`config.mk`:
```
export PLATFORM = ihp-sg13g2
export DESIGN_NAME = lpc_capture_sched
export DESIGN_NICKNAME = d
export VERILOG_FILES = /design/src/rtl/lpc_capture_sched_pkg.sv /design/src/rtl/lpc_sync_fifo.sv /design/src/rtl/lpc_capture_sched.sv
export SDC_FILE = /design/constraint.sdc
export NUM_CORES = 1
export LEC_CHECK = 0
export ABC_AREA = 1
export CORE_MARGIN = 20
export CORE_UTILIZATION = 45
export CTS_CLUSTER_SIZE = 4
export DETAILED_ROUTE_END_ITERATION = 8
export DONT_BUFFER_PORTS = 1
export GPL_TIMING_DRIVEN = 0
export PLACE_DENSITY_LB_ADDON = 0.05
export SLEW_MARGIN = 20
export SYNTH_ARGS = -nofsm -noshare
export SYNTH_HDL_FRONTEND = slang
export SYNTH_SLANG_ARGS = --single-unit
```
`constraint.sdc`:
```
create_clock -name clk_i -period 1.8 [get_ports clk_i]
set_input_delay 0.36 -clock clk_i [delete_from_list [all_inputs] [get_ports clk_i]]
set_output_delay 0.36 -clock clk_i [all_outputs]
set_load 0.05 [all_outputs]
```
`src/rtl/lpc_capture_sched_pkg.sv`:
```
// Shared definitions for the LPC capture scheduler: record layout, cycle codes,
// FSM encodings and the address-window helper.
package lpc_capture_sched_pkg;

    typedef enum logic [1:0] {
        SCHED_IDLE  = 2'b00,
        SCHED_RUN   = 2'b01,
        SCHED_DRAIN = 2'b10,
        SCHED_BAD   = 2'b11
    } sched_state_e;

    localparam logic [1:0] CYC_NONE = 2'b00;
    localparam logic [1:0] CYC_WR   = 2'b01;
    localparam logic [1:0] CYC_RD   = 2'b11;

    // Record as delivered by lpc_periph: addr [27:12], data [11:4], type [1:0]
    typedef struct packed {
        logic [3:0]  rsvd_hi;
        logic [15:0] addr;
        logic [7:0]  data;
        logic [1:0]  rsvd_lo;
        logic [1:0]  cyc;
    } lpc_rec_t;

    // lo > hi disables the window so every address passes
    function automatic logic addr_pass(input logic [15:0] addr,
                                       input logic [15:0] lo,
                                       input logic [15:0] hi);
        return (lo > hi) || ((addr >= lo) && (addr <= hi));
    endfunction

endpackage

```
`src/rtl/lpc_sync_fifo.sv`:
```
// Synchronous first-word-fall-through FIFO. A push while full is taken only
// when a pop frees a slot on the same edge.
module lpc_sync_fifo #(
    parameter int DEPTH = 16,
    parameter int AW    = 4,
    parameter int W     = 32
) (
    input  logic          clk_i,
    input  logic          nrst_i,
    input  logic          push,
    input  logic [W-1:0]  din,
    input  logic          pop,
    output logic [W-1:0]  dout,
    output logic          full,
    output logic          empty,
    output logic [AW:0]   level
);

    localparam logic [AW:0] FULL_LVL = (AW+1)'(DEPTH);

    logic [W-1:0] mem [DEPTH];
    logic [AW:0]  wr_ptr, rd_ptr;
    logic         do_push, do_pop;

    assign level   = wr_ptr - rd_ptr;
    assign full    = (level == FULL_LVL);
    assign empty   = (level == '0);
    assign do_pop  = pop & ~empty;
    assign do_push = push & (~full | do_pop);
    assign dout    = empty ? '0 : mem[rd_ptr[AW-1:0]];

    always_ff @(posedge clk_i or negedge nrst_i) begin
        if (!nrst_i) begin
            wr_ptr <= '0;
            rd_ptr <= '0;
        end else begin
            if (do_push) wr_ptr <= wr_ptr + 1'b1;
            if (do_pop)  rd_ptr <= rd_ptr + 1'b1;
        end
    end

    always_ff @(posedge clk_i) begin
        if (do_push) mem[wr_ptr[AW-1:0]] <= din;
    end

endmodule

```
`src/rtl/lpc_capture_sched.sv`:
```
// Captures LPC cycle records on READY rising edges, filters them by type and
// address window, queues them and drains them over a valid/ready stream.
module lpc_capture_sched
    import lpc_capture_sched_pkg::*;
#(
    parameter int DEPTH = 16,
    parameter int AW    = 4
) (
    input  logic          clk_i,
    input  logic          nrst_i,
    input  logic [31:0]   rec_i,
    input  logic          rec_rdy_i,
    input  logic          cfg_en_i,
    input  logic          cfg_drop_rd_i,
    input  logic          cfg_drop_wr_i,
    input  logic [15:0]   cfg_addr_lo_i,
    input  logic [15:0]   cfg_addr_hi_i,
    input  logic          ovf_clr_i,
    output logic [31:0]   m_tdata_o,
    output logic          m_tvalid_o,
    input  logic          m_tready_i,
    output logic [AW:0]   level_o,
    output logic [15:0]   ovf_cnt_o,
    output logic [1:0]    state_o,
    output logic          busy_o
);

    sched_state_e state, state_nxt;
    lpc_rec_t     rec;
    logic         rec_rdy_q;
    logic         offer, accept, pop, ovf_evt;
    logic         fifo_full, fifo_empty;

    assign rec   = lpc_rec_t'(rec_i);
    assign offer = rec_rdy_i & ~rec_rdy_q;

    assign accept = offer && (state == SCHED_RUN)
                    && (rec.cyc != CYC_NONE)
                    && !((rec.cyc == CYC_RD) && cfg_drop_rd_i)
                    && !((rec.cyc == CYC_WR) && cfg_drop_wr_i)
                    && addr_pass(rec.addr, cfg_addr_lo_i, cfg_addr_hi_i);

    assign pop     = m_tvalid_o & m_tready_i;
    assign ovf_evt = accept & fifo_full & ~pop;

    lpc_sync_fifo #(.DEPTH(DEPTH), .AW(AW), .W(32)) u_fifo (
        .clk_i  (clk_i),
        .nrst_i (nrst_i),
        .push   (accept),
        .din    (rec_i),
        .pop    (pop),
        .dout   (m_tdata_o),
        .full   (fifo_full),
        .empty  (fifo_empty),
        .level  (level_o)
    );

    assign m_tvalid_o = ~fifo_empty;

    always_ff @(posedge clk_i or negedge nrst_i) begin
        if (!nrst_i) begin
            rec_rdy_q <= 1'b0;
            ovf_cnt_o <= '0;
            state     <= SCHED_IDLE;
        end else begin
            rec_rdy_q <= rec_rdy_i;
            state     <= state_nxt;
            // clear takes priority over a coincident overflow
            if (ovf_clr_i)
                ovf_cnt_o <= '0;
            else if (ovf_evt && ovf_cnt_o != 16'hFFFF)
                ovf_cnt_o <= ovf_cnt_o + 16'd1;
        end
    end

    always_comb begin
        state_nxt = state;
        case (state)
            SCHED_IDLE:  if (cfg_en_i) state_nxt = SCHED_RUN;
            SCHED_RUN:   if (!cfg_en_i) state_nxt = SCHED_DRAIN;
            SCHED_DRAIN: begin
                if (cfg_en_i)             state_nxt = SCHED_RUN;
                else if (level_o == '0)   state_nxt = SCHED_IDLE;
            end
            default:     state_nxt = SCHED_IDLE;
        endcase
    end

    assign state_o = state;
    assign busy_o  = (state != SCHED_IDLE) || (level_o != '0);

endmodule

```
==> results of run 1 <==
area by class of cell:
class                      instances  area share
clock buffer                     201      0.1155
inverter                         103    0.007634
clock inverter                     2   0.0001665
timing repair buffer             450      0.1081
buffer                           338     0.07549
multi-input combinational       2598      0.2968
tie                              512     0.04871
sequential                       541      0.3475
stage by stage:
step | worst slack, ns | hold WS, ns | cell area, µm² | TNS [ns]
after detailed placement | -1.993 | 0.2805 | 60170 | -841.05
after CTS | -1.126 | 0.003824 | 71770 | -400.54
after floorplan | -0.3959 | 0.2638 | 57950 | -92.30
after global routing | -1.269 | 0.0009840 | 76290 | -498.78
final | -1.181 | 0.06516 | 76290 | -454.23
after global placement | -1.323 | 0.2752 | 57950 | -377.20
layer usage:
metal	wire, µm	share of wire
Metal5	2964	0.014
Metal4	21090	0.10
Metal3	94500	0.46
Metal2	86080	0.42
cells in the mapped netlist, types with 6 or more instances:
| cell type | n | area share |
|---|---|---|
| nand2_1 | 1115 | 0.15 |
| nand3_1 | 716 | 0.12 |
| dfrbpq_1 | 541 | 0.50 |
| nand2b_1 | 215 | 0.037 |
| buf_1 | 212 | 0.029 |
| a21oi_1 | 141 | 0.024 |
| o21ai_1 | 107 | 0.018 |
| inv_1 | 100 | 0.010 |
| nor2_1 | 85 | 0.012 |
| a22oi_1 | 73 | 0.015 |
| buf_8 | 54 | 0.024 |
| buf_2 | 52 | 0.0089 |
| buf_4 | 36 | 0.0099 |
| nor3_1 | 31 | 0.0053 |
| a221oi_1 | 18 | 0.0049 |
| nand4_1 | 18 | 0.0037 |
| nand2_2 | 17 | 0.0035 |
| nor2b_1 | 10 | 0.0017 |
| xnor2_1 | 9 | 0.0025 |
| and2_1 | 6 | 0.0010 |
| nor4_1 | 6 | 0.0012 |
registers in the layout, indices dropped and copies added (netlist names):
name and cells:
u_fifo.mem 512, ovf_cnt_o 16, u_fifo.rd_ptr 5, u_fifo.wr_ptr 5, state_o 2, rec_rdy_q 1
logic make-up (layout without fill, tap and decap cells):
logic type	Yosys count	count (layout)	share of synthesized area
AOI/OAI and AO/OA	346	346	0.06427
muxes	4	4	0.001374
other	1	512	0.0001374
and+or+nand+nor	2234	2234	0.3451
DFF	541	541	0.5016
xor gates and xnor gates	14	14	0.003846
buffers and inverters	458	1094	0.08369
how the worst min path moves through the flow:
stage	endpoint	slack, ns	cells past startpoint
after floorplan	u_fifo.rd_ptr[4]$_DFFE_PN0P_	0.26	1
after global placement	u_fifo.rd_ptr[4]$_DFFE_PN0P_	0.28	1
after detailed placement	u_fifo.mem[7][1]$_DFFE_PP_	0.28	2
after CTS	ovf_cnt_o[7]$_DFFE_PN0P_	0.004	0
after global routing	ovf_cnt_o[7]$_DFFE_PN0P_	0.001	0
final	ovf_cnt_o[6]$_DFFE_PN0P_	0.07	0
worst max-delay path, delay by kind of cell, from the launching register on:
kind / cells / cell delay (ns)
AOI/OAI and AO/OA: 3 / 0.83
DFF: 1 / 0.20
buffers and inverters: 2 / 0.18
xor gates and xnor gates: 1 / 0.16
and+or+nand+nor: 5 / 0.83
power by group:
part           switching [mW]  internal [mW]  total [mW]
clock network            5.68           15.6        21.3
registers               0.415           17.8        18.2
logic                    12.1           4.69        16.8
what timing repair did:
item	4_1_cts	5_1_grt
hold buffers	2	1
hold endpoints to repair	3	1
setup buffers	59	102
pin swaps	31	35
gates resized for setup	420	507
endpoints found under the setup margin	576	577
==> flow_summary.ini, run 1 <==
[final_layout]
area_growth_pct = 44.39
multi_input_area_um2 = 22650
fill_cells = 5473
stdcell_count = 4745
fin_util = 0.6626
layout_commonest_cell = nand2_1
mostFrequentLayoutCells = 975 x nand2_1, 716 x nand3_1, 535 x dfrbpq_1
layout-drive-gt1-share = 0.1827
seqCellArea_um2 = 26510
nNetsFinal = 4801
n_antenna_cell = 0

[global_route]
use_metal3 = 0.2982
antenna_found_initial = 0
grtUsagemetal2 = 0.3751
busiest_layer = Metal2
track_usage = 0.1740
grt_overflow = 0
grt_max_degree = 30
grtUsagemetal4 = 0.02565
grt_pass1_vias = 27920
grt_first_pass_wirelength_mm = 268.2

[power]
p_leak_nw = 3148
p_total_mw = 56.27
power_density_nw_per_um2 = 737.6
peakVddDrop_mv = 23.41

[die]
rows = 89
core_region_area_um2 = 115100
ioPinCount = 129
die_x_um = 382.7
die_h_um = 382.7
start_util = 0.4589
nWellTaps = 0
dieArea_um2 = 146400

[sta]
finalWorstSetupSlack_ns = -1.181
layout_min_cycle_time_ns = 2.981
max_slew_margin = 0.5843
period_share = 1.656
hold_viol = 0
fmax_mhz = 335.5
finalMaxSlewViolations = 0
rsz0062_at_grt = yes
tightest_slew_ns = 1.042
drv_fanout = 1
setup_viol = 576
clock_skew_ns = 0.01098

[drt]
num_vias = 30550
dr.first_iter.drc_count = 3038
routed_wl_mm = 204.6
avgViaCountPerCell = 6.438
final_antenna_net_count = 0
routedWlPerCell_um = 43.13
route.detailed.drc = 0
dr.pass1.iters = 5

[yosys]
yosysWarnings = 1
synth_seq_cells = 541
ys_seq_area_frac = 0.5016
synth_area_um2 = 52840
synth_cell_type_count = 35
syn_avg_cell_area_um2 = 14.69
synth_flop_cell = dfrbpq_1
synth_cells = 3598

[clock_tree]
cts-root-buf = buf_16
tritoncts = done
path_clk_slew_ns = 0.02
htreeDepth = 5
clk_latency_ns = 0.41
clock_path_buffers = 4
cts_sinks = 541
cts_buffers = 185

[place]
port-buffer-count = 0
place_hpwl_mm = 156.7
dpl.cell_count = 4415
gp_congestion = 0.5299

[setup_path]
path_cells = xor2_1 > nor2_2 > a21oi_2 > nor2_2 > o21ai_1 > nor2b_2 > nor3_2 > nand2_2 > inv_4 > buf_8 > a221oi_1
cpMostUsedCell = nor2_2
critPathRequiredTime_ns = 1.44
r2r-start = u_fifo.wr_ptr[1]$_DFFE_PN0P_
cp-endpoint = m_tdata_o[15]
crit_start = u_fifo.wr_ptr[1]$_DFFE_PN0P_
cp.arrival_ns = 2.62
slowest_delay_ns = 0.64
reg2reg_to = u_fifo.mem[8][4]$_DFFE_PP_
cp-end-kind = primary output
critPathSlowestCell = a221oi_1
worstSetupPathType = reg -> out
critPathMaxFanout = 5
rrSetupSlack_ns = -0.93
reg2regPathDepth = 23
start_kind = register

[status]
status = finished, violations left
violations = fanout limit, setup timing

[flow_run]
drv_cap = 0

[min_path]
hp-class = in -> async
Note: power is estimated with default switching activity, not from simulation.
==> inputs of run 2 (changes only) <==
- BUFFER_PORTS_ARGS: not set -> -buffer_cell sg13g2_buf_2
- DONT_BUFFER_PORTS: 1 -> not set
==> run 2 against run 1 <==
The flow still finishes with violations (fanout limit, setup timing). Critical endpoint unchanged. Sequential cell count unchanged. Sequential share of layout area down 1.4 points. Combinational power up 22%. Critical path type unchanged. Via count up 2.3%. Largest cell class unchanged. Highest routed layer unchanged. Non-clock buffer count up 138. Die area unchanged. Largest power group unchanged. Sequential power about the same. Count of clock-buffer cells in the layout unchanged. Clock power about the same. Setup slack better by 0.40 ns.
==> flow_summary.ini, run 2 (synthesis results as in run 1) <==
[drt]
dr.first_iter.drc_count = 3049
routedWlPerCell_um = 42.41
num_vias = 31250
route.detailed.drc = 0
avgViaCountPerCell = 6.399
wl_metal4_mm = 22.30
routed_wl_mm = 207.1
final_antenna_net_count = 0
dr.pass1.iters = 6
metal2Wirelength_mm = 86.48
wl_metal3_mm = 96.17

[die]
rows = 89
start_util = 0.4589
nWellTaps = 0
die_x_um = 382.7
ioPinCount = 129
core_region_area_um2 = 115100
dieArea_um2 = 146400
die_h_um = 382.7

[sta]
hold_viol = 0
period_share = 1.436
finalMaxSlewViolations = 0
rsz0062_at_grt = yes
max_slew_margin = 0.7932
fmax_mhz = 387.0
tightest_slew_ns = 0.5185
drv_fanout = 1
finalWorstSetupSlack_ns = -0.7840
clock_skew_ns = 0.01571
setup_viol = 574
layout_min_cycle_time_ns = 2.584

[clock_tree]
cts_buffers = 185
cts_sinks = 541
clock_path_buffers = 4
path_clk_slew_ns = 0.02
tritoncts = done
htreeDepth = 5
clk_latency_ns = 0.41
cts-root-buf = buf_16

[global_route]
grt_first_pass_wirelength_mm = 272.2
antenna_found_initial = 0
track_usage = 0.1758
grt_overflow = 0
grt_max_degree = 17
grt_pass1_vias = 28750

[setup_path]
critPathSlowestCell = a221oi_1
worstSetupPathType = reg -> out
critPathMaxFanout = 8
critPathRequiredTime_ns = 1.44
rrSetupSlack_ns = -0.73
reg2regPathDepth = 22
cpMostUsedCell = buf_16
r2r-start = u_fifo.rd_ptr[1]$_DFFE_PN0P_
reg2reg_to = u_fifo.mem[12][22]$_DFFE_PP_
crit_start = u_fifo.rd_ptr[1]$_DFFE_PN0P_
cp.arrival_ns = 2.22
slowest_delay_ns = 0.39
cp_num_buf_inv = 9
start_kind = register
crit_family = buffers and inverters
path_cells = buf_8 > buf_16 > inv_8 > buf_16 > nor2_2 > buf_8 > buf_8 > buf_16 > buf_16 > a22oi_1 > a21o_1 > a221oi_1 > buf_4
cp-end-kind = primary output

[flow_run]
drv_cap = 0

[place]
pre_cts_slack_ns = -2.098
place_hpwl_mm = 157.2
gp_congestion = 0.5314
dpl-instance-area_um2 = 61090
port-buffer-count = 97

[final_layout]
layout_commonest_cell = nand2_1
nNetsFinal = 4939
layout-drive-gt1-share = 0.1894
n_antenna_cell = 0
finalInstanceArea_um2 = 79400
largest_register_ffs = 512
area_growth_pct = 50.28
fill_cells = 5199
seqCellArea_um2 = 26510
multi_input_area_um2 = 22280
mostFrequentLayoutCells = 1,093 x nand2_1, 716 x nand3_1, 536 x dfrbpq_1

[status]
violations = fanout limit, setup timing
status = finished, violations left

[power]
peakVddDrop_mv = 20.23
power_density_nw_per_um2 = 756.0
p_leak_nw = 3073
p_total_mw = 60.03

[min_path]
worstHoldStart = cfg_en_i
min_to = state_o[1]$_DFFE_PN0P_
whs_path_depth = 2
hp-class = in -> reg
-- run 2: cell count changes in the layout (fill, tap and decap cells not counted), moves of 37 or more --
cell	before	now
nand2_1	975	1093
nand2_2	157	39
buf_2	99	158
buf_16	328	372
buf_4	63	100
-- run 2: power breakdown --
part           internal (mW)  total (mW)  switching [mW]
clock                   15.6        21.3            5.72
combinational           7.69        20.5            12.8
sequential              17.8        18.2           0.391
total                   41.1        60.0            18.9
-- run 2: per-stage QoR --
stage / hold WS (ns) / setup TNS, ns / cells / utilization
after floorplan: 0.2638 / -92.30 / 4109 / -
after global placement: 0.2738 / -393.82 / 4206 / 0.5110
after detailed placement: 0.2788 / -851.47 / 4517 / 0.5306
after CTS: 0.03131 / -225.31 / 4823 / 0.6629
after global routing: 0.03545 / -414.99 / 4883 / 0.6896
final: 0.09412 / -350.36 / 4883 / 0.6896
-- run 2: metal layers --
| layer | part of all wire | GRT usage |
|---|---|---|
| Metal3 | 0.46 | 0.3044 |
| Metal4 | 0.11 | 0.02494 |
| Metal5 | 0.010 | 0.001200 |
| Metal2 | 0.42 | 0.3812 |
-- run 2: worst max-delay path by stage --
stage / to / slack [ns] / cells after the start
after floorplan: m_tdata_o[27] / -0.40 / 12
after global placement: m_tdata_o[15] / -1.20 / 10
after detailed placement: u_fifo.mem[0][26]$_DFFE_PP_ / -2.10 / 21
after CTS: m_tdata_o[15] / -0.71 / 14
after global routing: m_tdata_o[13] / -0.91 / 17
final: m_tdata_o[15] / -0.78 / 13
-- run 2: cell type report --
type / instances / share of cell area
buffer: 337 / 0.07109
clock buffer: 201 / 0.1110
clock inverter: 2 / 0.0001600
inverter: 103 / 0.007541
multi-input combinational: 2598 / 0.2806
sequential: 541 / 0.3339
tie: 512 / 0.04680
timing repair buffer: 589 / 0.1489
-- run 2: worst register-to-register path, delay by kind of cell (launching register included) --
kind / cells / stage delay (ns)
XOR/XNOR: 2 / 0.26
flip-flops: 1 / 0.18
AO/OA/AOI/OAI: 1 / 0.09
buffers and inverters: 12 / 1.25
AND/OR/NAND/NOR: 7 / 0.64
-- run 2: repair_timing --
item / in CTS / in global routing
setup endpoints to repair: 576 / 576
gates resized for setup: 793 / 266
hold endpoints to repair: 1 / 0
hold buffers: 1 / 0
pin swaps: 80 / 77
setup buffers: 111 / 84
